### config.mk
export PLATFORM = asap7
export DESIGN_NAME = uart_rx_fifo
export DESIGN_NICKNAME = d
export VERILOG_FILES = /design/src/rtl/uart_pkg.sv /design/src/rtl/fifo_mem.sv /design/src/rtl/uart_rx_fifo.sv
export SDC_FILE = /design/constraint.sdc
export NUM_CORES = 1
export LEC_CHECK = 0
export BUFFER_PORTS_ARGS = -buffer_cell BUFx2_ASAP7_75t_R
export CORE_MARGIN = 3
export CORE_UTILIZATION = 47
export CORNER = TC
export DETAILED_ROUTE_END_ITERATION = 6
export PLACE_DENSITY = 0.76
export SLEW_MARGIN = 15
export SYNTH_ARGS = -nofsm -noshare
export SYNTH_HDL_FRONTEND = slang
export SYNTH_SLANG_ARGS = --single-unit
### constraint.sdc
# times in ps, capacitances in fF
create_clock -name aclk -period 370 [get_ports aclk]
set_input_delay 37 -clock aclk [delete_from_list [all_inputs] [get_ports aclk]]
set_output_delay 37 -clock aclk [all_outputs]
set_load 1 [all_outputs]
### src/rtl/uart_pkg.sv
// Shared UART constants for the RX path.
package uart_pkg;
    localparam int UART_DATA_W = 8;
    localparam int CLK_HZ      = 50_000_000;
    localparam int BAUD        = 115200;
    localparam int BAUD_DIV    = 434;
endpackage

### src/rtl/fifo_mem.sv
// Register-array storage for the RX FIFO: one write port, one async read port.
module fifo_mem #(
    parameter int DEPTH  = 16,
    parameter int DATA_W = 8
) (
    input  logic                     aclk,
    input  logic                     we,
    input  logic [$clog2(DEPTH)-1:0] waddr,
    input  logic [DATA_W-1:0]        wdata,
    input  logic [$clog2(DEPTH)-1:0] raddr,
    output logic [DATA_W-1:0]        rdata
);
    logic [DATA_W-1:0] mem [DEPTH];

    // Kept in its own module so a BRAM/LUTRAM macro can replace it later.
    always_ff @(posedge aclk) begin
        if (we) mem[waddr] <= wdata;
    end

    assign rdata = mem[raddr];
endmodule

### src/rtl/uart_rx_fifo.sv
// First-word-fall-through byte FIFO behind the UART RX controller,
// with fill level, almost-full and sticky overrun reporting.
module uart_rx_fifo
    import uart_pkg::*;
#(
    parameter int DEPTH     = 16,
    parameter int AF_THRESH = 12,
    parameter int DATA_W    = UART_DATA_W
) (
    input  logic                     aclk,
    input  logic                     aresetn,
    input  logic [DATA_W-1:0]        s_data,
    input  logic                     s_valid,
    output logic                     s_ready,
    output logic [DATA_W-1:0]        m_data,
    output logic                     m_valid,
    input  logic                     m_ready,
    input  logic                     flush,
    output logic [$clog2(DEPTH):0]   level,
    output logic                     almost_full,
    output logic                     overrun
);
    localparam int AW = $clog2(DEPTH);
    localparam logic [AW:0] AF_LVL = (AW + 1)'(AF_THRESH);

    logic [AW:0]       wr_ptr, rd_ptr;
    logic [AW:0]       level_nxt;
    logic [DATA_W-1:0] rd_data;
    logic              full, empty, push, pop;

    // Flags come only from registered pointers, so m_ready never reaches s_ready.
    assign empty   = (wr_ptr == rd_ptr);
    assign full    = (wr_ptr[AW-1:0] == rd_ptr[AW-1:0]) && (wr_ptr[AW] != rd_ptr[AW]);
    assign s_ready = !full;
    assign m_valid = !empty;
    assign push    = s_valid && s_ready;
    assign pop     = m_valid && m_ready;
    assign m_data  = m_valid ? rd_data : '0;

    always_comb begin
        level_nxt = level;
        if (flush)             level_nxt = '0;
        else if (push && !pop) level_nxt = level + 1'b1;
        else if (pop && !push) level_nxt = level - 1'b1;
    end

    always_ff @(posedge aclk or negedge aresetn) begin
        if (!aresetn) begin
            wr_ptr      <= '0;
            rd_ptr      <= '0;
            level       <= '0;
            almost_full <= 1'b0;
            overrun     <= 1'b0;
        end else begin
            level       <= level_nxt;
            almost_full <= (level_nxt >= AF_LVL);
            if (flush) begin
                wr_ptr  <= '0;
                rd_ptr  <= '0;
                overrun <= 1'b0;
            end else begin
                if (push) wr_ptr <= wr_ptr + 1'b1;
                if (pop)  rd_ptr <= rd_ptr + 1'b1;
                if (s_valid && full) overrun <= 1'b1;
            end
        end
    end

    fifo_mem #(.DEPTH(DEPTH), .DATA_W(DATA_W)) u_mem (
        .aclk  (aclk),
        .we    (push && !flush),
        .waddr (wr_ptr[AW-1:0]),
        .wdata (s_data),
        .raddr (rd_ptr[AW-1:0]),
        .rdata (rd_data)
    );
endmodule

-- Word-level counts from Yosys, hierarchy flattened
Memories as Yosys holds them, arrays and structs flattened.
Cells that the tools add are included.
- register bits after elaboration: 17
- bits in writable memories: 128
- memories kept: 1
- add/sub/neg operators: 4
- magnitude comparators: 1
- eq/ne operators: 3
- muxes and demuxes: 12
- reductions and logical operators: 15
- memory list (memory ; depth ; bits a word ; read ports ; clocked after Yosys merged registers in ; write ports ; RTL line ; source):
    u_mem.mem ; 16 ; 8 ; 1 ; 0 ; 1 ; fifo_mem.sv:13 ; logic [DATA_W-1:0] mem [DEPTH];
- operators by type and width (kind ; count):
    5-bit two-way mux ; 7
    5-bit by 1-bit adder with 5-bit output (second input constant) ; 3
    8-bit two-way mux ; 1
    1-bit logical AND ; 7
    2-bit nonzero test ; 3
    5-bit == test ; 1
    5-bit by 4-bit greater-or-equal comparator with 1-bit output (second input constant) ; 1
    1-bit zero test ; 5
    5-bit by 1-bit subtractor with 5-bit output (second input constant) ; 1
    4-bit == test ; 1
    1-bit two-way mux ; 4
    1-bit inequality test ; 1

-- Logic depth before layout (Yosys ltp)
Gate-level depths: netlist (run 1).
- depth in word-level cells: 10
- depth in mapped cells: 10

-- By module
A second synthesis (run 1) with hierarchy kept.
- cells, all modules: 818
- area total of the unflattened synthesis: 107.484 um^2
- by module, submodules not included (module ; times used ; cells each ; area each (um^2) ; sequential area each (um^2)):
    fifo_mem ; 1 ; 694 ; 90.454 ; 37.325
    uart_rx_fifo ; 1 ; 124 ; 17.029 ; 6.444

-- Worst setup path after synthesis (run 1)
No wires, ideal clock.
- kind: register to register
- start point: reg wr_ptr[1]
- end point: mem u_mem.mem[11][7]
- setup time: 18.0 ps
- arrival: 324.8 ps
- data required time: 352.0 ps
- path slack: 27.3 ps
- stages on the path, launching flop included: 10
- path buffers: 3
- period minus slack after synthesis: 342.7 ps
- cells stage by stage: DFFASRHQNx1 -> XNOR2x1 -> AND5x2 -> OR4x1 -> BUFx3 -> OR4x1 -> BUFx6f -> BUFx12f -> NAND2x1 -> OA21x2
- cells in the longest elaborated chain, start to end: 7
- ends and longest elaborated chain (item ; RTL line ; source):
    start, declared ; uart_rx_fifo.sv:26 ; logic [AW:0] wr_ptr, rd_ptr;
    start signal, assigned ; uart_rx_fifo.sv:62 ; if (push) wr_ptr <= wr_ptr + 1'b1;
    4-bit == test ; uart_rx_fifo.sv:33 ; assign full = (wr_ptr[AW-1:0] == rd_ptr[AW-1:0]) && (wr_ptr[AW] != rd_ptr[AW]);
    1-bit logical AND ; uart_rx_fifo.sv:33 ;
    1-bit zero test ; uart_rx_fifo.sv:34 ; assign s_ready = !full;
    1-bit logical AND ; uart_rx_fifo.sv:36 ; assign push = s_valid && s_ready;
    1-bit logical AND ; uart_rx_fifo.sv:71 ; .we (push && !flush),
    1-bit two-way mux ; fifo_mem.sv:17 ; if (we) mem[waddr] <= wdata;
    1-bit two-way mux (not written as such) ; fifo_mem.sv:17 ;
    end, declared ; fifo_mem.sv:13 ;
Parallel ways exist; a longest one is shown, timed or not.

-- Worst setup path in the final report (run 1)
- start point: reg rd_ptr[1]
- end point: out m_data[5]
- cells in the longest elaborated chain, start to end: 2
- elaborated cells on any way between the ends: 3
- classes of those cells: eq/ne: 1; mux: 1; memory: 1
- ends and longest elaborated chain (item ; RTL line ; source):
    start, declared ; uart_rx_fifo.sv:26 ;
    start signal, assigned ; uart_rx_fifo.sv:63 ; if (pop) rd_ptr <= rd_ptr + 1'b1;
    memory 16 x 8 bit / 5-bit == test (equally long branches) ; -- ;
    8-bit two-way mux * ; uart_rx_fifo.sv:38 ; assign m_data = m_valid ? rd_data : '0;
    end, declared ; uart_rx_fifo.sv:15 ; output logic [DATA_W-1:0] m_data,
Every way passes the cells marked *; elsewhere a longest branch is shown, timed or not.

==> metrics.txt, run 1 <==
clock slew at reported path FFs=18 ps; Worst R2R Path Depth=9; Least-Margin Pin Slew=about 110 ps; CP max FO=25; CP startpoint=rd_ptr[1]$_DFFE_PN0P_; M4 GRT Util=about 1.5%; CTS buffer count=17; Inst Count DP=945; R2R Path Start=rd_ptr[1]$_DFFE_PN0P_; Worst Slack Setup Final=-43.6 ps; number of top-level pins=30; Max Fclk=around 2400 MHz; busiest grt layer=M2; Cell Area, Synth=about 110 um^2; Setup crit end=m_data[5]; Setup Skew=approximately 6.5 ps; Routed WL=2.24 mm; Post-DRT Antenna Nets=0; Nets=between 800 and 900; Max Buffers Root-to-Sink=2; Initial Util=about 48%; sequential fraction of the synthesis area=40.4%; die area=around 450 um^2; HP Class=primary input to flop; clock latency on the worst-skew pair=86 ps; die height=~21 um; Async SR Flop Fraction=about an eighth; Routed wire per std cell=around 2.2 um; Synth area leader=DFFHQNx1; Core ar.=225 um^2; M3 Track Usage GR=approximately 11%; DP HPWL=1.41 mm; maximum vdd drop=between 4 and 5 mV; grt M2 use=13.8%; clk sinks=roughly 150; Avg Inst Size Synth=roughly 0.13 um^2; global-route wire length before repair=3.40 mm; dpl ws=between 20 and 25 ps; worst flop-to-flop path endpoint=u_mem.mem[15][7]$_DFFE_PP_; power per cell area=13000 nW/um^2; final std cells w/o fill=1000; Worst EP required=~330 ps; endpoints failing setup=9; Yosys cell types=34; fin. max-slew vios=0; Hold Startpoint=s_data[5]; Antenna diodes=0; grt ovf=0; CP Launch Type=flop; status=complete, but fails checks; final worst path period share=112%; H-tree levels=4; Hold Fails Final Rpt=0; Yosys top cell area share=about a third; failing checks=setup timing; synthesized flop and latch total=around 150; leakage power=roughly 0.12 uW; Area growth syn-to-layout=10.9%; DRC=0; Max transition margin=66.2%; most frequent cells in the layout=132 x NAND2x1, 128 x DFFHQNx1, 107 x OA21x2, 75 x AO21x1, 65 x INVx1; CP arrival=about 380 ps; Max Cap Violations=0; GRT Total Usage=5.80%; drt pass-1 iters=4; r2r setup slk=between 10 and 15 ps; critical path class=flop to output pin; Std-Cell Rows=55; Crit. End Element=output pin; synth warn=1; Final min period=between 400 and 500 ps; RSZ-0062 raised after global routing=true; ys flop type=DFFHQNx1; largest net degree at the start of global routing=26; DRT iter0 DRCs=between 200 and 250; # port buffers=29; vias=7402; Synth area leaders=DFFHQNx1 34%, NAND2x1 11%, OA21x2 10%, AO21x1 6.1%, OA211x2 6.0%; GPL Wtd Cong=0.571; CTS tree=done; most common cell after layout, fill and taps aside=NAND2x1; cells after synthesis=between 800 and 900; vias in the first global route=between 6000 and 7000; share of layout cells above drive strength 1=approximately two fifths; Die W=about 21 um; clock root buffer=BUFx4; vias per cell=7.40
worst min-delay path by stage:
| stage | end | cells after the start |
|---|---|---|
| after floorplan | almost_full$_DFF_PN0_ | 0 |
| after detailed placement | level[0]$_DFF_PN0_ | 1 |
| after CTS | u_mem.mem[15][3]$_DFFE_PP_ | 2 |
| after global routing | u_mem.mem[7][1]$_DFFE_PP_ | 2 |
| after global placement | level[3]$_DFF_PN0_ | 1 |
| final | u_mem.mem[13][5]$_DFFE_PP_ | 2 |
stage by stage:
| stage | TNS [ps] | utilization, % | hold slack (ps) | power, uW | area [um^2] |
|---|---|---|---|---|---|
| detailed placement | 0 | 49.3 | 50.0 | 995 | 111 |
| global route | -447 | 53.5 | -0.300 | 1600 | 120 |
| global placement | 0 | 49.3 | 49.5 | 994 | 111 |
| CTS | -328 | 53.0 | 0.574 | 1550 | 119 |
| floorplan | 0 | - | 15.8 | 923 | 109 |
| finish | -334 | 53.5 | 2.17 | 1560 | 120 |
final cells by class:
cell class / instances / area (um^2)
tap: 110 / 3.21
tie: 17 / 0.744
fill: 1100 / 105
sequential: 145 / 43.8
timing repair buffer: 78 / 7.71
inverter: 67 / 2.97
clock buffer: 26 / 5.96
clock inverter: 6 / 0.539
multi-input combinational: 551 / 55.1
per-layer routing:
layer,part of all wire [%],wire [um]
M2,39,881
M6,0,0
M7,0,0
M5,2.2,50
M4,9.7,216
M3,49,1090
repair_timing:
action	in CTS	in global routing
setup buffers	8	2
setup endpoints to repair	9	59
cloned	3	3
hold endpoints to repair	23	3
hold buffers	6	2
pin swaps	0	5
gates resized for setup	8	12
state kept, by name, indices dropped and copies added (netlist names):
register,flops
almost_full,1
level,5
overrun,1
rd_ptr,5
u_mem.mem,128
wr_ptr,5
power breakdown:
| part | total, uW | internal, uW | switching, uW |
|---|---|---|---|
| registers | 560 | 524 | 35.5 |
| logic | 455 | 259 | 196 |
| clock network | 544 | 348 | 196 |
cells in the mapped netlist (9+ instances only):
| cell | count |
|---|---|
| NAND2x1 | 134 |
| DFFHQNx1 | 128 |
| OA21x2 | 107 |
| AO21x1 | 75 |
| INVx1 | 66 |
| OA211x2 | 56 |
| BUFx2 | 43 |
| AND2x2 | 37 |
| AND3x1 | 35 |
| NOR2x1 | 19 |
| DFFASRHQNx1 | 17 |
| OR3x1 | 14 |
| OAI21x1 | 12 |
| BUFx3 | 10 |
| BUFx6f | 9 |
| OR2x2 | 9 |
kinds of logic (layout without fill, tap and decap cells):
family | Yosys count | in the layout | synth area share [%]
xor gates and xnor gates | 19 | 19 | 2.87
and+or+nand+nor | 275 | 275 | 23.5
other | 1 | 17 | 0.0404
AOI/OAI and AO/OA | 257 | 257 | 24.4
DFF | 145 | 145 | 40.4
buffers and inverters | 134 | 177 | 8.73
critical path, stage by stage, from the launching register on:
cell	delay, ps
DFFASRHQNx1	64
BUFx6f	26
INVx1	12
BUFx6f	26
OA211x2	47
AO21x1	26
OA21x2	27
OA211x2	33
BUFx3	19
No activity file was read; power rests on OpenSTA's default activity.
==> run 2: changes to the inputs <==
BUFFER_PORTS_ARGS = -buffer_cell BUFx4_ASAP7_75t_R   (was -buffer_cell BUFx2_ASAP7_75t_R)
clock period = 410 ps   (was 370 ps; I/O delays follow)
==> metrics.txt, run 2 (synthesis gave the netlist of run 1 again) <==
status=complete, but fails checks (unchanged); failing checks=setup timing (unchanged); CP arrival=385 ps (was 377 ps); critical path class=flop to output pin (unchanged); most frequent cells in the layout=133 x NAND2x1, 128 x DFFHQNx1, 107 x OA21x2, 75 x AO21x1, 64 x INVx1 (was 132 x NAND2x1, 128 x DFFHQNx1, 107 x OA21x2, 75 x AO21x1, 65 x INVx1); Max Cap Violations=0 (unchanged); Nets=888 (was 890); vias in the first global route=6531 (was 6337); clock root buffer=BUFx4 (unchanged); global-route wire length before repair=3.57 mm (was 3.40 mm); HP Class=primary input to flop (unchanged); power per cell area=11900 nW/um^2 (was 13000 nW/um^2); Core ar.=225 um^2 (unchanged); drt pass-1 iters=4 (unchanged); Setup TNS=-87.6 ps (was -334 ps); Post-DRT Antenna Nets=0 (unchanged); max FFs per register=128 (unchanged); largest net degree at the start of global routing=44 (was 26); maximum vdd drop=4.58 mV (was 4.17 mV); most common cell after layout, fill and taps aside=NAND2x1 (unchanged); DRT iter0 DRCs=170 (was 204); Slowest cell on crit path=DFFASRHQNx1 (unchanged); share of layout cells above drive strength 1=39.1% (was 39.4%); CTS tree=done (unchanged); Crit. End Element=output pin (unchanged); Die W=21.2 um (unchanged); GPL Wtd Cong=0.561 (was 0.571); # port buffers=29 (unchanged); Hold Fails Final Rpt=0 (unchanged); die area=448 um^2 (unchanged); Initial Util=48.2% (unchanged); CP Launch Type=flop (unchanged); Setup Skew=5.73 ps (was 6.53 ps); endpoints failing setup=8 (was 9); fin. max-slew vios=0 (unchanged); Routed wire per std cell=2.31 um (was 2.24 um); vias=7397 (was 7402); clock slew at reported path FFs=16 ps (was 18 ps); Area growth syn-to-layout=12.4% (was 10.9%); cells along the critical path=BUFx10, BUFx12f, BUFx12f, BUFx12f, OA211x2, INVx1, OA211x2, OAI21x1, OA211x2, BUFx6f (was BUFx6f, INVx1, BUFx6f, OA211x2, AO21x1, OA21x2, OA211x2, BUFx3); Max Fclk=around 2300 MHz; slowest stage delay, CP=66 ps (was 64 ps); Multi-input gate area=55.1 um^2 (about the same); Worst EP required=369 ps (was 333 ps); Layout fillers=1102 (was 1100); Max transition margin=66.8% (was 66.2%); H-tree levels=4 (unchanged); CTS buffer count=17 (unchanged); DP HPWL=1.46 mm (was 1.41 mm); Worst Slack Setup Final=-16.3 ps (was -43.6 ps); clk sinks=145 (unchanged); RSZ-0062 raised after global routing=true (unchanged); Least-Margin Pin Slew=106 ps (was 108 ps); kind of cell adding the most delay to the critical path=buffers and inverters (was compound AO/OA/AOI/OAI gates); DRC=0 (unchanged); Max Buffers Root-to-Sink=2 (unchanged); die height=21.2 um (unchanged); Seq. cell area=43.8 um^2 (unchanged); CP max FO=7 (was 25); leakage power=0.123 uW (was 0.119 uW); WP buf/inv=6 (was 4); vias per cell=7.42 (was 7.40); Power, Total=1440 uW (was 1560 uW); GRT Total Usage=6.13% (was 5.80%); Final min period=426 ps; clock latency on the worst-skew pair=85 ps (was 86 ps); Biggest register=u_mem.mem (unchanged); number of top-level pins=30 (unchanged); Routed WL=2.31 mm (was 2.24 mm); Std-Cell Rows=55 (unchanged); Antenna diodes=0 (unchanged); grt ovf=0 (unchanged); final worst path period share=104%
-- run 2: changes by cell type in the layout (fill, tap and decap cells not counted), moves of 3 or more --
| cell | before | now |
|---|---|---|
| BUFx6f | 10 | 14 |
| BUFx2 | 34 | 6 |
| BUFx4 | 2 | 22 |
| BUFx12f | 3 | 10 |
| BUFx10 | 20 | 17 |
| BUFx3 | 28 | 19 |
| BUFx4f | 2 | 8 |
-- run 2: area by class of cell --
type                            instances  area share, %
Clock inverter                          7          0.539
Clock buffer                           24           4.49
Sequential cell                       145           36.0
Timing Repair Buffer                   76           7.97
Multi-Input combinational cell        551           45.3
Tap cell                              110           2.64
Tie cell                               17          0.611
Inverter                               67           2.48
-- run 2: through the flow --
step / setup WS, ps / util, % / instance area, um^2 / cells / hold slack [ps]
floorplan: 67.3 / - / 109 / 847 / 19.8
global placement: 46.5 / 49.3 / 111 / 939 / 49.9
detailed placement: 41.4 / 49.3 / 111 / 939 / 50.3
CTS: -17.1 / 53.9 / 121 / 995 / 2.12
global route: -27.3 / 54.2 / 122 / 997 / 0.129
finish: -16.3 / 54.2 / 122 / 997 / 3.70
-- run 2: repair_timing --
item,in CTS,in global routing
cloned,8,0
endpoints found under the hold margin,19,1
pin swaps,5,8
hold buffers,5,1
setup buffers,12,1
resized for setup,51,12
endpoints found under the setup margin,8,8
-- run 2: path summary, 6_finish.rpt --
| path | from | to | slack [ps] | cells past startpoint |
|---|---|---|---|---|
| worst max register to register | rd_ptr[0]$_DFFE_PN0P_ | u_mem.mem[15][1]$_DFFE_PP_ | 19 | 9 |
| worst max-delay path | rd_ptr[0]$_DFFE_PN0P_ | m_data[1] | -16 | 10 |
| worst min register to register | u_mem.mem[11][4]$_DFFE_PP_ | u_mem.mem[11][4]$_DFFE_PP_ | 65 | 2 |
| max in group asynchronous | aresetn | rd_ptr[3]$_DFFE_PN0P_ | 366 | 4 |
| min in group asynchronous | aresetn | level[3]$_DFF_PN0_ | 16 | 4 |
| worst min-delay path | s_data[7] | u_mem.mem[11][7]$_DFFE_PP_ | 4 | 2 |
-- run 2: layer usage --
layer | track usage [%] | vias up | wire (um)
M1 | - | 2852 | -
M2 | 14.5 | 4107 | 923
M3 | 12.5 | 403 | 1140
M4 | 1.50 | 35 | 212
M5 | 1.02 | 0 | 27
M6 | 0 | 0 | 0
M7 | 0 | - | 0
-- run 2: power by group --
part	internal [uW]	total, uW	switching [uW]
logic	275	469	194
registers	473	505	32.3
clock network	290	467	177
total	1040	1440	404
==> run 3: changes to the inputs <==
HOLD_SLACK_MARGIN = 15.0   (was not set)
==> metrics.txt, run 3 (synthesis gave the netlist of run 1 again) <==
vias per cell=7.39 (was 7.42); most common cell after layout, fill and taps aside=NAND2x1 (unchanged); dpl ws=41.4 ps (unchanged); Crit. End Element=output pin (unchanged); CP arrival=385 ps (about the same); maximum vdd drop=4.58 mV (about the same); Setup Skew=6.05 ps (was 5.73 ps); highest metal used=M5 (unchanged); # port buffers=29 (unchanged); clock root buffer=BUFx4 (unchanged); Final min period=426 ps (about the same); drt pass-1 iters=4 (unchanged); Worst EP required=369 ps (about the same); max FFs per register=128 (unchanged); Hold Fails Final Rpt=0 (unchanged); HP Class=primary input to flop (unchanged); clk sinks=145 (unchanged); Inst Count DP=939 (unchanged); final worst path period share=104% (about the same); Power, Total=1440 uW (about the same); failing checks=setup timing (unchanged); critical path class=flop to output pin (unchanged); CTS buffer count=17 (unchanged); Max Cap Violations=0 (unchanged); DP HPWL=1.46 mm (unchanged); H-tree levels=4 (unchanged); Initial Util=48.2% (unchanged); global-route wire length before repair=3.59 mm (was 3.57 mm); Die W=21.2 um (unchanged); Post-DRT Antenna Nets=0 (unchanged); Max Buffers Root-to-Sink=2 (unchanged); leakage power=0.124 uW (was 0.123 uW); Least-Margin Pin Slew=106 ps (about the same); grt ovf=0 (unchanged); DR WL M3=1.16 mm (was 1.14 mm); Nets=898 (was 888); Finished Core Util=54.5% (was 54.2%); largest net degree at the start of global routing=44 (unchanged); die area=448 um^2 (unchanged); vias in the first global route=6599 (was 6531); DRT iter0 DRCs=172 (was 170); final std cells w/o fill=1007 (was 997); share of layout cells above drive strength 1=39.8% (was 39.1%); number of top-level pins=30 (unchanged); fin. max-slew vios=0 (unchanged); CTS tree=done (unchanged); Routed M4 length=212 um (unchanged); clock latency on the worst-skew pair=85 ps (about the same); endpoints failing setup=8 (unchanged); Worst Slack Setup Final=-15.9 ps (was -16.3 ps); Max Fclk=2350 MHz (about the same); Std-Cell Rows=55 (unchanged); M2 wire length=913 um (was 923 um); CP max FO=7 (unchanged); clock slew at reported path FFs=16 ps (about the same); DRC=0 (unchanged); Antenna diodes=0 (unchanged); CP Launch Type=flop (unchanged); power per cell area=11800 nW/um^2 (was 11900 nW/um^2); Routed WL=2.31 mm (unchanged); Core ar.=225 um^2 (unchanged); GRT Total Usage=6.15% (was 6.13%); RSZ-0062 raised after global routing=true (unchanged); Routed wire per std cell=2.29 um (was 2.31 um); GPL Wtd Cong=0.561 (unchanged); most frequent cells in the layout=133 x NAND2x1, 128 x DFFHQNx1, 107 x OA21x2, 75 x AO21x1, 64 x INVx1 (unchanged); vias=7443 (was 7397); Biggest register=u_mem.mem (unchanged); Max transition margin=66.9% (was 66.8%); status=complete, but fails checks (unchanged); Area growth syn-to-layout=13.1% (was 12.4%); die height=21.2 um (unchanged)
==> run 3: cell types whose count changed in the layout (fill, tap and decap cells not counted) <==
cell,previous run,this run
BUFx2,6,16
==> run 3: timing repair <==
item / CTS / global route
resized for setup: 51 / 12
pin swaps: 5 / 8
endpoints found under the hold margin: 130 / 1
gates cloned: 8 / 0
setup buffers: 12 / 1
hold buffers: 15 / 1
endpoints found under the setup margin: 8 / 8
==> run 3: layout make-up <==
type / count / area [um^2]
Tie cell: 17 / 0.744
Inverter: 67 / 3.02
Clock inverter: 7 / 0.656
Tap cell: 110 / 3.21
Clock buffer: 24 / 5.47
Sequential cell: 145 / 43.8
Multi-Input combinational cell: 551 / 55.1
Fill cell: 1106 / 102
Timing Repair Buffer: 86 / 10.4
==> run 3: power breakdown <==
group | switching (uW) | total (uW) | internal [uW]
Combinational | 195 | 471 | 277
Sequential | 32.3 | 505 | 473
Clock | 176 | 466 | 290
==> run 3: path summary, 6_finish.rpt <==
kind | slack [ps] | start | cells past startpoint | endpoint
max | -16 | rd_ptr[0]$_DFFE_PN0P_ | 10 | m_data[1]
min | 20 | s_data[7] | 3 | u_mem.mem[11][7]$_DFFE_PP_
max reg2reg | 19 | rd_ptr[0]$_DFFE_PN0P_ | 9 | u_mem.mem[15][1]$_DFFE_PP_
min reg2reg | 65 | u_mem.mem[11][4]$_DFFE_PP_ | 2 | u_mem.mem[11][4]$_DFFE_PP_
max in group asynchronous | 350 | aresetn | 5 | wr_ptr[2]$_DFFE_PN0P_
min in group asynchronous | 32 | aresetn | 5 | level[3]$_DFF_PN0_
==> run 3: layer usage <==
layer,vias to the layer above,track usage (%)
M1,2872,-
M2,4140,14.5
M3,391,12.6
M4,40,1.53
M5,0,0.979
M6,0,0
M7,-,0
==> run 3: stage by stage <==
step	TNS, ps	area (um^2)	hold slack [ps]
3_3_place_gp	0	111	49.9
4_1_cts	-85.0	122	15.4
3_5_place_dp	0	111	50.3
5_1_grt	-167	122	16.9
2_1_floorplan	0	109	19.8
6_report	-88.1	122	20.4
==> run 3: critical path, stage by stage, from the launching register on <==
cell and delay, ps:
DFFASRHQNx1 66, BUFx10 32, BUFx12f 20, BUFx12f 19, BUFx12f 19, OA211x2 34, INVx1 9, OA211x2 27
OAI21x1 11, OA211x2 39, BUFx6f 18
